--- config.mk ---
export PLATFORM = asap7
export DESIGN_NAME = reg_read_stage
export DESIGN_NICKNAME = d
export VERILOG_FILES = /design/src/rtl/reg_read_stage_pkg.sv /design/src/rtl/reg_read_stage_skid_buf.sv /design/src/rtl/reg_read_stage.sv
export SDC_FILE = /design/constraint.sdc
export NUM_CORES = 1
export LEC_CHECK = 0
export BUFFER_PORTS_ARGS = -buffer_cell BUFx4_ASAP7_75t_R
export CAP_MARGIN = 20
export CORE_MARGIN = 0.75
export CORE_UTILIZATION = 50
export CORNER = TC
export CTS_CLUSTER_SIZE = 16
export DETAILED_ROUTE_END_ITERATION = 8
export PLACE_DENSITY = 0.71
export SETUP_SLACK_MARGIN = 20.0
export SLEW_MARGIN = 15
export SYNTH_ARGS = -nofsm -noshare
export SYNTH_HDL_FRONTEND = slang
export SYNTH_HIERARCHICAL = 1
export SYNTH_MINIMUM_KEEP_SIZE = 0
export SYNTH_SLANG_ARGS = --single-unit
--- constraint.sdc ---
# times in ps, capacitances in fF
create_clock -name clk -period 1670 [get_ports clk]
set_clock_uncertainty 15 [all_clocks]
set_input_delay 250.5 -clock clk [delete_from_list [all_inputs] [get_ports clk]]
set_output_delay 250.5 -clock clk [all_outputs]
set_load 5 [all_outputs]
--- src/rtl/reg_read_stage_pkg.sv ---
// Shared backend definitions for the register-read stage: widths, the exec
// packet handed to execute, the skid-buffer occupancy states and the operand
// select helper.
package reg_read_stage_pkg;

  localparam int unsigned PREG_W = 6;
  localparam int unsigned ROB_W  = 5;
  localparam int unsigned OPC_W  = 7;
  localparam int unsigned XLEN   = 32;

  typedef struct packed {
    logic              alu_en;
    logic [OPC_W-1:0]  opcode;
    logic [XLEN-1:0]   src1_val;
    logic [XLEN-1:0]   src2_val;
    logic [PREG_W-1:0] dst_preg;
    logic [ROB_W-1:0]  rob_idx;
  } exec_packet_t;

  // Occupancy of the out + skid register pair.
  typedef enum logic [1:0] {
    StEmpty = 2'd0,
    StOne   = 2'd1,
    StFull  = 2'd2
  } buf_state_e;

  // Operand priority: hardwired zero register, then same-cycle bypass, then regfile.
  function automatic logic [XLEN-1:0] select_operand(
    input logic [PREG_W-1:0] preg,
    input logic [XLEN-1:0]   rf_data,
    input logic              fwd_valid,
    input logic [PREG_W-1:0] fwd_preg,
    input logic [XLEN-1:0]   fwd_data
  );
    logic [XLEN-1:0] val;
    if (preg == '0) begin
      val = '0;
    end else if (fwd_valid && (fwd_preg == preg)) begin
      val = fwd_data;
    end else begin
      val = rf_data;
    end
    return val;
  endfunction

endpackage

--- src/rtl/reg_read_stage_skid_buf.sv ---
// Two-register (out + skid) valid/ready buffer of exec packets. The upstream
// ready comes straight from a register so it never depends on downstream ready.
// A flush empties both registers on the next edge.
module reg_read_stage_skid_buf
  import reg_read_stage_pkg::*;
(
  input  logic         clk,
  input  logic         rst,
  input  logic         flush_i,
  input  logic         in_valid_i,
  output logic         in_ready_o,
  input  exec_packet_t in_data_i,
  output logic         out_valid_o,
  input  logic         out_ready_i,
  output exec_packet_t out_data_o
);

  buf_state_e   state_q, state_d;
  exec_packet_t out_q, out_d;
  exec_packet_t skid_q, skid_d;

  logic in_fire;
  logic out_fire;

  assign out_valid_o = (state_q != StEmpty);
  assign in_ready_o  = (state_q != StFull) && !rst;
  assign out_data_o  = out_q;
  assign in_fire     = in_valid_i && in_ready_o;
  assign out_fire    = out_valid_o && out_ready_i;

  // Next occupancy and payload moves; flush overrides everything.
  always_comb begin
    state_d = state_q;
    out_d   = out_q;
    skid_d  = skid_q;
    if (flush_i) begin
      state_d = StEmpty;
    end else begin
      unique case (state_q)
        StEmpty: begin
          if (in_fire) begin
            state_d = StOne;
            out_d   = in_data_i;
          end
        end
        StOne: begin
          if (in_fire && out_fire) begin
            out_d = in_data_i;
          end else if (in_fire) begin
            state_d = StFull;
            skid_d  = in_data_i;
          end else if (out_fire) begin
            state_d = StEmpty;
          end
        end
        StFull: begin
          if (out_fire) begin
            state_d = StOne;
            out_d   = skid_q;
          end
        end
        default: state_d = StEmpty;
      endcase
    end
  end

  // State and payload registers.
  always_ff @(posedge clk or posedge rst) begin
    if (rst) begin
      state_q <= StEmpty;
      out_q   <= '0;
      skid_q  <= '0;
    end else begin
      state_q <= state_d;
      out_q   <= out_d;
      skid_q  <= skid_d;
    end
  end

endmodule

--- src/rtl/reg_read_stage.sv ---
// Register-read stage: reads both sources of an issued micro-op from the
// register file, applies the execute-result bypass, and hands a complete exec
// packet to execute through a registered-ready skid buffer.
module reg_read_stage
  import reg_read_stage_pkg::*;
(
  input  logic              clk,
  input  logic              rst,
  input  logic              iss_valid,
  output logic              iss_ready,
  input  logic              iss_alu_en,
  input  logic [OPC_W-1:0]  iss_opcode,
  input  logic [PREG_W-1:0] iss_src1_preg,
  input  logic [PREG_W-1:0] iss_src2_preg,
  input  logic              iss_use_imm,
  input  logic [XLEN-1:0]   iss_imm,
  input  logic [PREG_W-1:0] iss_dst_preg,
  input  logic [ROB_W-1:0]  iss_rob_idx,
  output logic [PREG_W-1:0] rf_rd1_addr,
  input  logic [XLEN-1:0]   rf_rd1_data,
  output logic [PREG_W-1:0] rf_rd2_addr,
  input  logic [XLEN-1:0]   rf_rd2_data,
  input  logic              fwd_valid,
  input  logic [PREG_W-1:0] fwd_preg,
  input  logic [XLEN-1:0]   fwd_data,
  input  logic              flush,
  output logic              ex_valid,
  input  logic              ex_ready,
  output logic              ex_alu_en,
  output logic [OPC_W-1:0]  ex_opcode,
  output logic [XLEN-1:0]   ex_src1_val,
  output logic [XLEN-1:0]   ex_src2_val,
  output logic [PREG_W-1:0] ex_dst_preg,
  output logic [ROB_W-1:0]  ex_rob_idx,
  output logic [XLEN-1:0]   perf_stall_cnt
);

  exec_packet_t iss_pkt;
  exec_packet_t ex_pkt;
  logic [XLEN-1:0] perf_q, perf_d;

  assign rf_rd1_addr = iss_src1_preg;
  assign rf_rd2_addr = iss_src2_preg;

  // Build the packet from the current issue; operands are frozen once captured.
  always_comb begin
    iss_pkt          = '0;
    iss_pkt.alu_en   = iss_alu_en;
    iss_pkt.opcode   = iss_opcode;
    iss_pkt.src1_val = select_operand(iss_src1_preg, rf_rd1_data, fwd_valid, fwd_preg, fwd_data);
    iss_pkt.src2_val = iss_use_imm ? iss_imm :
                       select_operand(iss_src2_preg, rf_rd2_data, fwd_valid, fwd_preg, fwd_data);
    iss_pkt.dst_preg = iss_dst_preg;
    iss_pkt.rob_idx  = iss_rob_idx;
  end

  reg_read_stage_skid_buf u_skid_buf (
    .clk         (clk),
    .rst         (rst),
    .flush_i     (flush),
    .in_valid_i  (iss_valid),
    .in_ready_o  (iss_ready),
    .in_data_i   (iss_pkt),
    .out_valid_o (ex_valid),
    .out_ready_i (ex_ready),
    .out_data_o  (ex_pkt)
  );

  assign ex_alu_en   = ex_pkt.alu_en;
  assign ex_opcode   = ex_pkt.opcode;
  assign ex_src1_val = ex_pkt.src1_val;
  assign ex_src2_val = ex_pkt.src2_val;
  assign ex_dst_preg = ex_pkt.dst_preg;
  assign ex_rob_idx  = ex_pkt.rob_idx;

  // Stall counter saturates instead of wrapping; flush does not touch it.
  always_comb begin
    perf_d = perf_q;
    if (ex_valid && !ex_ready && (perf_q != '1)) begin
      perf_d = perf_q + 32'd1;
    end
  end

  // Stall counter register.
  always_ff @(posedge clk or posedge rst) begin
    if (rst) begin
      perf_q <= '0;
    end else begin
      perf_q <= perf_d;
    end
  end

  assign perf_stall_cnt = perf_q;

endmodule
* Word-level counts from Yosys, hierarchy flattened
Cells that the tools add are included.
** Cells by class
- $add $sub $neg :: 1
- Equal/unequal tests :: 13
- Muxes and demuxes :: 16
- Bitwise operators :: 2
- Reductions and logical operators :: 18
** Operators with widths (count)
- $mux W83 :: 3
- $pmux W83 S3 :: 1
- $mux W32 :: 5
- $add A32 B1 Y32 const B :: 1
- $ne A32 B32 Y1 const B :: 1
- $eq A6 B6 Y1 :: 2
- $logic_not A6 Y1 :: 2
- $mux W2 :: 6
- $logic_and A1 B1 Y1 :: 8
- $reduce_and A4 Y1 :: 2
- $ne A2 B1 Y1 const B :: 3
- $ne A3 B2 Y1 const B :: 2
- $pmux W2 S3 :: 1
- $reduce_and A5 Y1 :: 1
- $ne A4 B2 Y1 const B :: 1
- $ne A3 B3 Y1 const B :: 1
- $reduce_bool A3 Y1 :: 1
- $eq A2 B1 Y1 const B :: 1
- $eq A2 B2 Y1 const B :: 1
- $logic_not A1 Y1 :: 2
- $logic_not A2 Y1 :: 1
- $ne A2 B2 Y1 const B :: 1
- $not A1 Y1 :: 2
- $reduce_bool A2 Y1 :: 1
** Storage, ports and cells
- Flip-flop bits (word level) :: 200
- Input port bits :: 172
- Logic and storage cells :: 64

* Longest topological paths before layout
Gate-level depths: netlist of the first run.
- Depth after elaboration :: 7
- Mapped depth :: 8
- Gate-level depth less buffers :: 7

* By module
The synthesis of the first run kept the hierarchy.
** Modules (own cells, without submodules)
- reg_read_stage_skid_buf :: times used 1, cells each 847, area each 123.872 µm², sequential area each 63.685 µm²
- reg_read_stage :: times used 1, cells each 425, area each 49.412 µm², sequential area each 12.131 µm²

* Least setup slack after synthesis of the first run
No wires, ideal clock.
- Path type :: input to output
- Start point :: in rst
- End point :: out iss_ready
- Arrival time :: 852.7 ps
- Setup slack :: 551.8 ps
- Stages on the path :: 2
- Buffers on the path :: 0
- Cells stage by stage :: INVx1 -> AND2x2
** Between the ends
- Word-level cells in the longest chain between the ends :: 2
** RTL lines
- start: declaration :: RTL line reg_read_stage.sv:8 : input logic rst,
- $logic_not A1 Y1 :: RTL line reg_read_stage_skid_buf.sv:26 : assign in_ready_o = (state_q != StFull) && !rst;
- $logic_and A1 B1 Y1 :: RTL line reg_read_stage_skid_buf.sv:26
- end: declaration :: RTL line reg_read_stage.sv:10 : output logic iss_ready,
Every way passes these cells.

* Final worst setup path of the first run
- Start point :: in ex_ready
- End point :: reg u_skid_buf/skid_q[16] (netlist name)
** Between the ends
- Word-level cells in the longest chain between the ends :: 4
** RTL lines
- start: declaration :: RTL line reg_read_stage.sv:28 : input logic ex_ready,
- $logic_and A1 B1 Y1 :: RTL line reg_read_stage_skid_buf.sv:29 : assign out_fire = out_valid_o && out_ready_i;
- $logic_and A1 B1 Y1 :: RTL line reg_read_stage_skid_buf.sv:47 : if (in_fire && out_fire) begin
- $not A1 Y1 (no line)
- $reduce_and A4 Y1 (no line)
- end signal: assignment :: RTL line reg_read_stage_skid_buf.sv:76 : skid_q <= skid_d;
- end: declaration :: RTL line reg_read_stage_skid_buf.sv:20 : exec_packet_t skid_q, skid_d;
Every way passes these cells.
A chain may end at the register's enable or synchronous reset.

==> impl_metrics.ini, run 1 <==
[run_status]
status = finished, final reports clean

[detailed_routing]
vias = 13900
drc = 0
drtPass1Iterations = 5
totalWireLength_mm = 4.54
wl_per_cell_um = 2.47
ant_nets = 0
drt_iter0_drc = 537
routed_via_density = 7.55

[sta]
hold_viol = 0
post-route-period-util_pct = 42.6
postLayoutSetupSlackWorst_ps = 958
slew_headroom_pct = 20.0
worst_pin_slew_ps = 256
fmax_mhz = 1400
setup_tns_ps = 0
maxSlewViolCount = 0
setup_violations = 0
fin_crit_ps = 712
grt_setup_unrepaired = no

[logic_synthesis]
ys_seq_area_share_pct = 43.8
synth_cells = 1272
yosys_most_used_dff = DFFASRHQNx1
syn_area_um2 = 173
syn-mean-instance-area_um2 = 0.136
synth-seq-cells = 200
async_reset_ff_share_pct = 100
synth_cell_type_count = 26
ys_warn_count = 33

[setup_path]
crit_type = in -> reg
timing.rr.start = u_skid_buf/state_q[0]$_DFFE_PP0P_
slowest_stage = OR5x1
crit_path_frequent_cell = BUFx3
worstPathRequired_ps = 1719
endpoint_kind = flop
cpPeakStageDelay_ps = 136
cp_max_fo = 73
critical_path.cell_chain = BUFx4 -> OR2x2 -> OR5x1 -> BUFx3 -> BUFx3 -> NAND2x1 -> OA21x2
r2r_cells = 5
cp-start-kind = input pin
r2r-end = u_skid_buf/skid_q[16]$_DFFE_PP0P_
worstPathArrival_ps = 761
r2r_setup_slack_ps = 990

[place]
pre_cts_ws_ps = 877
post-dp-hpwl_mm = 3.05
place.gp.congestion = 0.624
place.port_buffers = 300
dpl_cell_area_um2 = 207
dp.cells = 1798

[global_route]
grt_pass1_vias = 12500
track_usage_pct = 13.4
grt-ovfl-total = 0
grt_pass1_wl_mm = 6.89
grt_max_degree = 141

[pwr]
p_leak_uw = 0.167
p_per_area_nw_per_um2 = 2050
ir_worst_vdd_mv = 1.03

[floorplan]
die_area_um2 = 405
start_util_pct = 50.8
core_um2 = 341
die_w_um = 20.1
die_h_um = 20.1
ios = 301
num_rows = 68

[clocking]
numCtsBuffers = 17
clock_latency_ps = 90
clk_pin_slew_ps = 18
cts_tree = built
clockBufferDepth = 2
root_buffer = BUFx4
ctsResizeCount = 0
cts_hold_buf = 0
clock_sinks = 200
post-cts-setup-buffers = 0
htreeDepth = 4

[job]
max_cap_viol_count = 0

[final_layout]
final-seq-area_um2 = 75.8
multi_input_area_um2 = 77.7
antenna_cells = 0
drive_gt1_share_pct = 35.2
fin_cells = 1836
area_delta_synth_final_pct = 24.0
nFillCells = 1892
stdcell_area_um2 = 215
nets = 1859

[min_path]
min_path_type = reg -> reg
hold_path_depth = 1
whs_endpoint = perf_stall_cnt[30]$_DFFE_PP0P_
hp-start = perf_stall_cnt[30]$_DFFE_PP0P_
==> registers in the layout, indices dropped and copies added (netlist names) <==
name,count
u_skid_buf/out_data_o,83
u_skid_buf/skid_q,83
perf_stall_cnt,32
u_skid_buf/state_q,2
==> power by group <==
| part | total [uW] | internal, uW | leakage, uW | switching [uW] |
|---|---|---|---|---|
| Combinational | 151 | 74.8 | 0.121 | 75.7 |
| Clock | 111 | 53.4 | 0.00747 | 57.5 |
| Sequential | 178 | 163 | 0.0376 | 15.2 |
| Total | 440 | 291 | 0.167 | 148 |
==> final cells by class <==
class	instances	area share (%)
multi-input combinational	744	36.2
sequential	200	35.3
timing repair buffer	316	15.5
inverter	208	4.26
tie	200	4.07
tap	136	1.85
clock buffer	20	1.84
clock inverter	12	0.977
==> cell usage in the layout (no fill, tap or decap), drive strengths merged <==
cell       count
AOI211         1
OA21         171
DFFASRHQN    200
BUF          336
CKINVDC        4
AND3         153
NOR2           2
AND2          37
NAND2         90
AND4           4
INV          216
OR4           24
TIEHI        200
XNOR2         39
NOR3           2
OR5           10
OR2            5
AO21          66
OA211          1
OR3           23
AOI21          1
AO221         83
AO22          32
==> per-layer routing <==
layer | vias up | track usage, % | routed length, um | part of all wire, %
M6 | 0 | 0 | 6 | 0.13
M2 | 7577 | 31.9 | 1660 | 37
M5 | 4 | 2.50 | 111 | 2.4
M1 | 4939 | - | - | -
M7 | - | 0 | 0 | 0
M4 | 149 | 5.78 | 603 | 13
M3 | 1184 | 25.6 | 2150 | 47
==> stage by stage <==
| stage | hold slack [ps] | util (%) | total power [uW] |
|---|---|---|---|
| 2_1_floorplan | 46.9 | - | 285 |
| 3_3_place_gp | 51.1 | 60.7 | 330 |
| 3_5_place_dp | 52.0 | 60.7 | 331 |
| 4_1_cts | 51.5 | 62.5 | 440 |
| 5_1_grt | 54.9 | 63.0 | 452 |
| 6_report | 52.9 | 63.0 | 440 |
==> synthesized netlist by cell type (all sizes together), types with 4 or more instances <==
cell type | instances | area share (%)
AND2 | 37 | 1.9
AND4 | 4 | 0.24
AO21 | 66 | 3.3
AO221 | 83 | 7.0
OR4 | 24 | 1.4
OA21 | 171 | 10
AND3 | 153 | 7.7
INV | 208 | 5.3
BUF | 118 | 6.1
AO22 | 32 | 2.4
OR3 | 23 | 1.2
DFFASRHQN | 200 | 44
NAND2 | 90 | 4.5
OR5 | 10 | 0.67
XNOR2 | 39 | 3.7
OR2 | 5 | 0.25
==> kinds of logic after synthesis <==
family,Yosys count,synth area share (%)
flip-flops,200,43.8
AND/OR/NAND/NOR,350,18.2
XOR/XNOR,39,3.65
buffers and inverters,326,11.3
AO/OA/AOI/OAI,355,23.0
other,2,0.0505
==> how the worst max path moves through the flow <==
stage / end / slack [ps] / from / depth (start not counted)
finish: u_skid_buf/skid_q[16]$_DFFE_PP0P_ / 958 / ex_ready / 7
global placement: u_skid_buf/skid_q[42]$_DFFE_PP0P_ / 883 / ex_ready / 7
detailed placement: u_skid_buf/skid_q[80]$_DFFE_PP0P_ / 877 / ex_ready / 7
global route: u_skid_buf/skid_q[13]$_DFFE_PP0P_ / 944 / ex_ready / 7
floorplan: iss_ready / 552 / rst / 2
CTS: u_skid_buf/skid_q[1]$_DFFE_PP0P_ / 965 / ex_ready / 7
==> worst max-delay path: cells and delay by family <==
family / cells / cell delay, ps
compound gates: 1 / 27
buf+inv: 3 / 249
simple gates: 3 / 197
Note: power is estimated with default switching activity, not from simulation.
==> run 2, diff against run 1 <==
- clock period: 1670 -> 660 ps (I/O delays scaled with it)
==> impl_metrics.ini, run 2 (synthesis gave the netlist of run 1 again) <==
[clocking]
cts_hold_buf = 0
cts_tree = built
numCtsBuffers = 17
clockBufferDepth = 2
post-cts-setup-buffers = 0
root_buffer = BUFx4
htreeDepth = 4
ctsResizeCount = 0
clock_latency_ps = 89
clock_sinks = 200
clk_pin_slew_ps = 19

[min_path]
min_path_type = in -> reg
hp-start = flush

[place]
pre_cts_ws_ps = 156
place.gp.congestion = 0.643
post-dp-hpwl_mm = 3.17
place.port_buffers = 300

[sta]
post-route-period-util_pct = 82.2
hold_viol = 0
setup_violations = 0
grt_setup_unrepaired = no
setup_tns_ps = 0
fin_crit_ps = 543
fmax_mhz = 1840
slew_headroom_pct = 24.0
maxSlewViolCount = 0
postLayoutSetupSlackWorst_ps = 117
hold_ws_ps = 14.3
worst_pin_slew_ps = 243

[detailed_routing]
drc = 0
drt_iter0_drc = 527
route.m4.wl_um = 728
drtPass1Iterations = 4
wl_m2_mm = 1.64
wl_m3_mm = 2.12
ant_nets = 0
wl_per_cell_um = 2.50
routed_via_density = 7.53
top_layer = M5
vias = 13800
totalWireLength_mm = 4.60

[setup_path]
cp_max_fo = 49
slowest_stage = DFFASRHQNx1
worstPathArrival_ps = 429
cp_top_family = buffers and inverters
critical_path.cell_chain = INVx2 -> BUFx6f -> NAND2x1 -> AND2x2 -> BUFx4
cpPeakStageDelay_ps = 77
cp_num_buf_inv = 3
critPathLaunch = u_skid_buf/state_q[1]$_DFFE_PP0P_
endpoint_kind = primary output
timing.rr.start = u_skid_buf/state_q[1]$_DFFE_PP0P_
worstPathRequired_ps = 546
cp-start-kind = flop
crit_type = reg -> out

[floorplan]
start_util_pct = 50.8
core_um2 = 341
num_rows = 68
die_h_um = 20.1
ios = 301
die_w_um = 20.1
die_area_um2 = 405

[pwr]
ir_worst_vdd_mv = 1.75
p_per_area_nw_per_um2 = 5200
p_leak_uw = 0.164

[global_route]
grt-ovfl-total = 0
grt_pass1_vias = 12400
grt_pass1_wl_mm = 6.87
grt_max_degree = 99
track_usage_pct = 13.5

[run_status]
status = finished, final reports clean

[final_layout]
antenna_cells = 0
final_common_cell = BUFx4
area_delta_synth_final_pct = 23.0
drive_gt1_share_pct = 35.2
nets = 1859
mostFrequentLayoutCells = 301 x BUFx4, 206 x INVx1, 200 x DFFASRHQNx1, 200 x TIEHIx1, 171 x OA21x2

[job]
max_cap_viol_count = 0
## run 2: worst register-to-register path, stage by stage (launching register included)
cell         delay (ps)
DFFASRHQNx1          77
INVx2                68
BUFx6f               70
NAND2x1              67
BUFx3               104
AO221x1              76
OA21x2               23
## run 2: path summary, 6_finish.rpt
kind	to	slack, ps	cells after the start
worst max-delay path	iss_ready	117	5
worst min-delay path	u_skid_buf/state_q[1]$_DFFE_PP0P_	14	2
worst max register to register	u_skid_buf/out_data_o[78]$_DFFE_PP0P_	140	6
worst min register to register	perf_stall_cnt[30]$_DFFE_PP0P_	52	1
max in group asynchronous	u_skid_buf/skid_q[15]$_DFFE_PP0P_	434	3
min in group asynchronous	u_skid_buf/state_q[1]$_DFFE_PP0P_	27	2
## run 2: final cells by class
type                       instances  area [um2]
fill                            1908         128
multi-input combinational        744        77.7
sequential                       200        75.8
timing repair buffer             316        32.4
inverter                         208        9.17
tie                              200        8.75
clock buffer                      24        4.37
tap                              136        3.97
clock inverter                     8       0.919
## run 2: layer usage
metal  global-route usage [%]  up-vias
M1                          -     4939
M2                       31.6     7514
M3                       25.3     1221
M4                       6.87      152
M5                       2.72        0
M6                          0        0
M7                          0        -
## run 2: where the power goes
part           leakage [uW]  internal, uW  switching, uW
clock               0.00723           140            135
combinational         0.119           188            194
sequential           0.0376           413           36.9
total                 0.164           742            366
## run 2: per-stage QoR
stage                     power [uW]  std cells  util, %  area [um2]
after floorplan                  719       1470        -         182
after global routing            1140       1836     62.5         213
after CTS                       1110       1836     62.5         213
after detailed placement         839       1804     60.9         208
after global placement           835       1804     60.9         208
final                           1110       1836     62.5         213
==> run 3, diff against run 2 <==
- PLACE_DENSITY: 0.71 -> 0.74
- clock period: 660 -> 473 ps (I/O delays scaled with it)
==> impl_metrics.ini, run 3 (synthesis gave the netlist of run 1 again) <==
[sta]
hold_ws_ps = 10.0
slew_headroom_pct = 8.42
post-route-period-util_pct = 83.7
grt_setup_unrepaired = no
hold_viol = 0
maxSlewViolCount = 0
fin_crit_ps = 396
setup_violations = 0
fmax_mhz = 2530
setup_tns_ps = 0
worst_pin_slew_ps = 293

[final_layout]
fin_cells = 1865
final_util_pct = 63.2
area_delta_synth_final_pct = 24.4
mostFrequentLayoutCells = 301 x BUFx4, 206 x INVx1, 200 x DFFASRHQNx1, 200 x TIEHIx1, 171 x OA21x2
antenna_cells = 0
final_common_cell = BUFx4
nets = 1889
drive_gt1_share_pct = 36.3
nFillCells = 1864

[place]
place.gp.congestion = 0.646
dp.cells = 1811
place.port_buffers = 300
post-dp-hpwl_mm = 3.15

[global_route]
grt_max_degree = 121
grt_pass1_wl_mm = 6.94
grt-ovfl-total = 0
track_usage_pct = 13.5
grt_pass1_vias = 12700

[floorplan]
die_area_um2 = 405
ios = 301
core_um2 = 341
die_h_um = 20.1
die_w_um = 20.1
num_rows = 68
start_util_pct = 50.8

[clocking]
cts_tree = built
clock_sinks = 200
clock_latency_ps = 90
ctsResizeCount = 0
root_buffer = BUFx4
clockBufferDepth = 2
clk_pin_slew_ps = 19
htreeDepth = 4
numCtsBuffers = 17

[pwr]
ir_worst_vdd_mv = 2.47
p_leak_uw = 0.168
p_per_area_nw_per_um2 = 7180
total_power_uw = 1550

[detailed_routing]
drc = 0
routed_via_density = 7.50
drt_iter0_drc = 477
totalWireLength_mm = 4.58
vias = 14000
drtPass1Iterations = 7
wl_per_cell_um = 2.46
ant_nets = 0

[job]
max_cap_viol_count = 0

[setup_path]
cp-start-kind = flop
worstPathArrival_ps = 450
cp_max_fo = 19
endpoint_kind = flop
crit_type = reg -> reg
worstPathRequired_ps = 527

[min_path]
min_path_type = in -> reg

[run_status]
status = finished, final reports clean
-- run 3: cell count changes in the layout (fill, tap and decap cells not counted), sizes merged --
cell	change
BUF	+26
CKINVDC	-1
INV	+4
-- run 3: where the power goes --
| group | leakage (uW) | switching [uW] | internal, uW |
|---|---|---|---|
| Clock | 0.00724 | 196 | 186 |
| Sequential | 0.0376 | 52.1 | 576 |
| Combinational | 0.123 | 270 | 267 |
| Total | 0.168 | 518 | 1030 |
-- run 3: cell type report --
| type | instances | area (um2) | area share [%] |
|---|---|---|---|
| Tap cell | 136 | 3.97 | 1.84 |
| Clock inverter | 11 | 1.09 | 0.507 |
| Tie cell | 200 | 8.75 | 4.06 |
| Inverter | 208 | 9.16 | 4.25 |
| Timing Repair Buffer | 346 | 35.0 | 16.3 |
| Sequential cell | 200 | 75.8 | 35.2 |
| Clock buffer | 20 | 3.95 | 1.83 |
| Multi-Input combinational cell | 744 | 77.7 | 36.1 |
-- run 3: what timing repair did --
action                                  in CTS  in global routing
setup buffers                                0                  0
endpoints found under the setup margin       0                  0
hold endpoints to repair                    21                  0
hold buffers                                22                  0
-- run 3: worst max-delay path, stage by stage (launching register included) --
cell and delay [ps]:
DFFASRHQNx1 75, OR5x1 67, OR5x1 75, NOR3x1 36
BUFx3 43, OR5x1 34, XNOR2x2 24
-- run 3: metal layers --
layer	routed length, um	part of all wire, %	up-vias	GRT usage, %
M1	-	-	4997	-
M2	1580	35	7572	30.6
M3	2160	47	1259	26.5
M4	719	16	157	6.88
M5	118	2.6	0	2.69
M6	0	0	0	0
M7	0	0	-	0
-- run 3: final timing paths --
kind,from,endpoint,slack [ps],cells after the start
max,perf_stall_cnt[0]$_DFFE_PP0P_,perf_stall_cnt[14]$_DFFE_PP0P_,77,6
min,ex_ready,u_skid_buf/state_q[1]$_DFFE_PP0P_,10,3
max reg2reg,perf_stall_cnt[0]$_DFFE_PP0P_,perf_stall_cnt[14]$_DFFE_PP0P_,77,6
min reg2reg,perf_stall_cnt[30]$_DFFE_PP0P_,perf_stall_cnt[30]$_DFFE_PP0P_,54,1
max in group asynchronous,rst,u_skid_buf/out_data_o[78]$_DFFE_PP0P_,317,4
min in group asynchronous,rst,u_skid_buf/out_data_o[45]$_DFFE_PP0P_,12,3
-- run 3: per-stage QoR --
step                      cell area, um2  worst slack [ps]
after global routing                 215              63.6
after CTS                            215              79.5
after global placement               208              82.2
after floorplan                      182              86.6
final                                215              77.3
after detailed placement             208              76.4
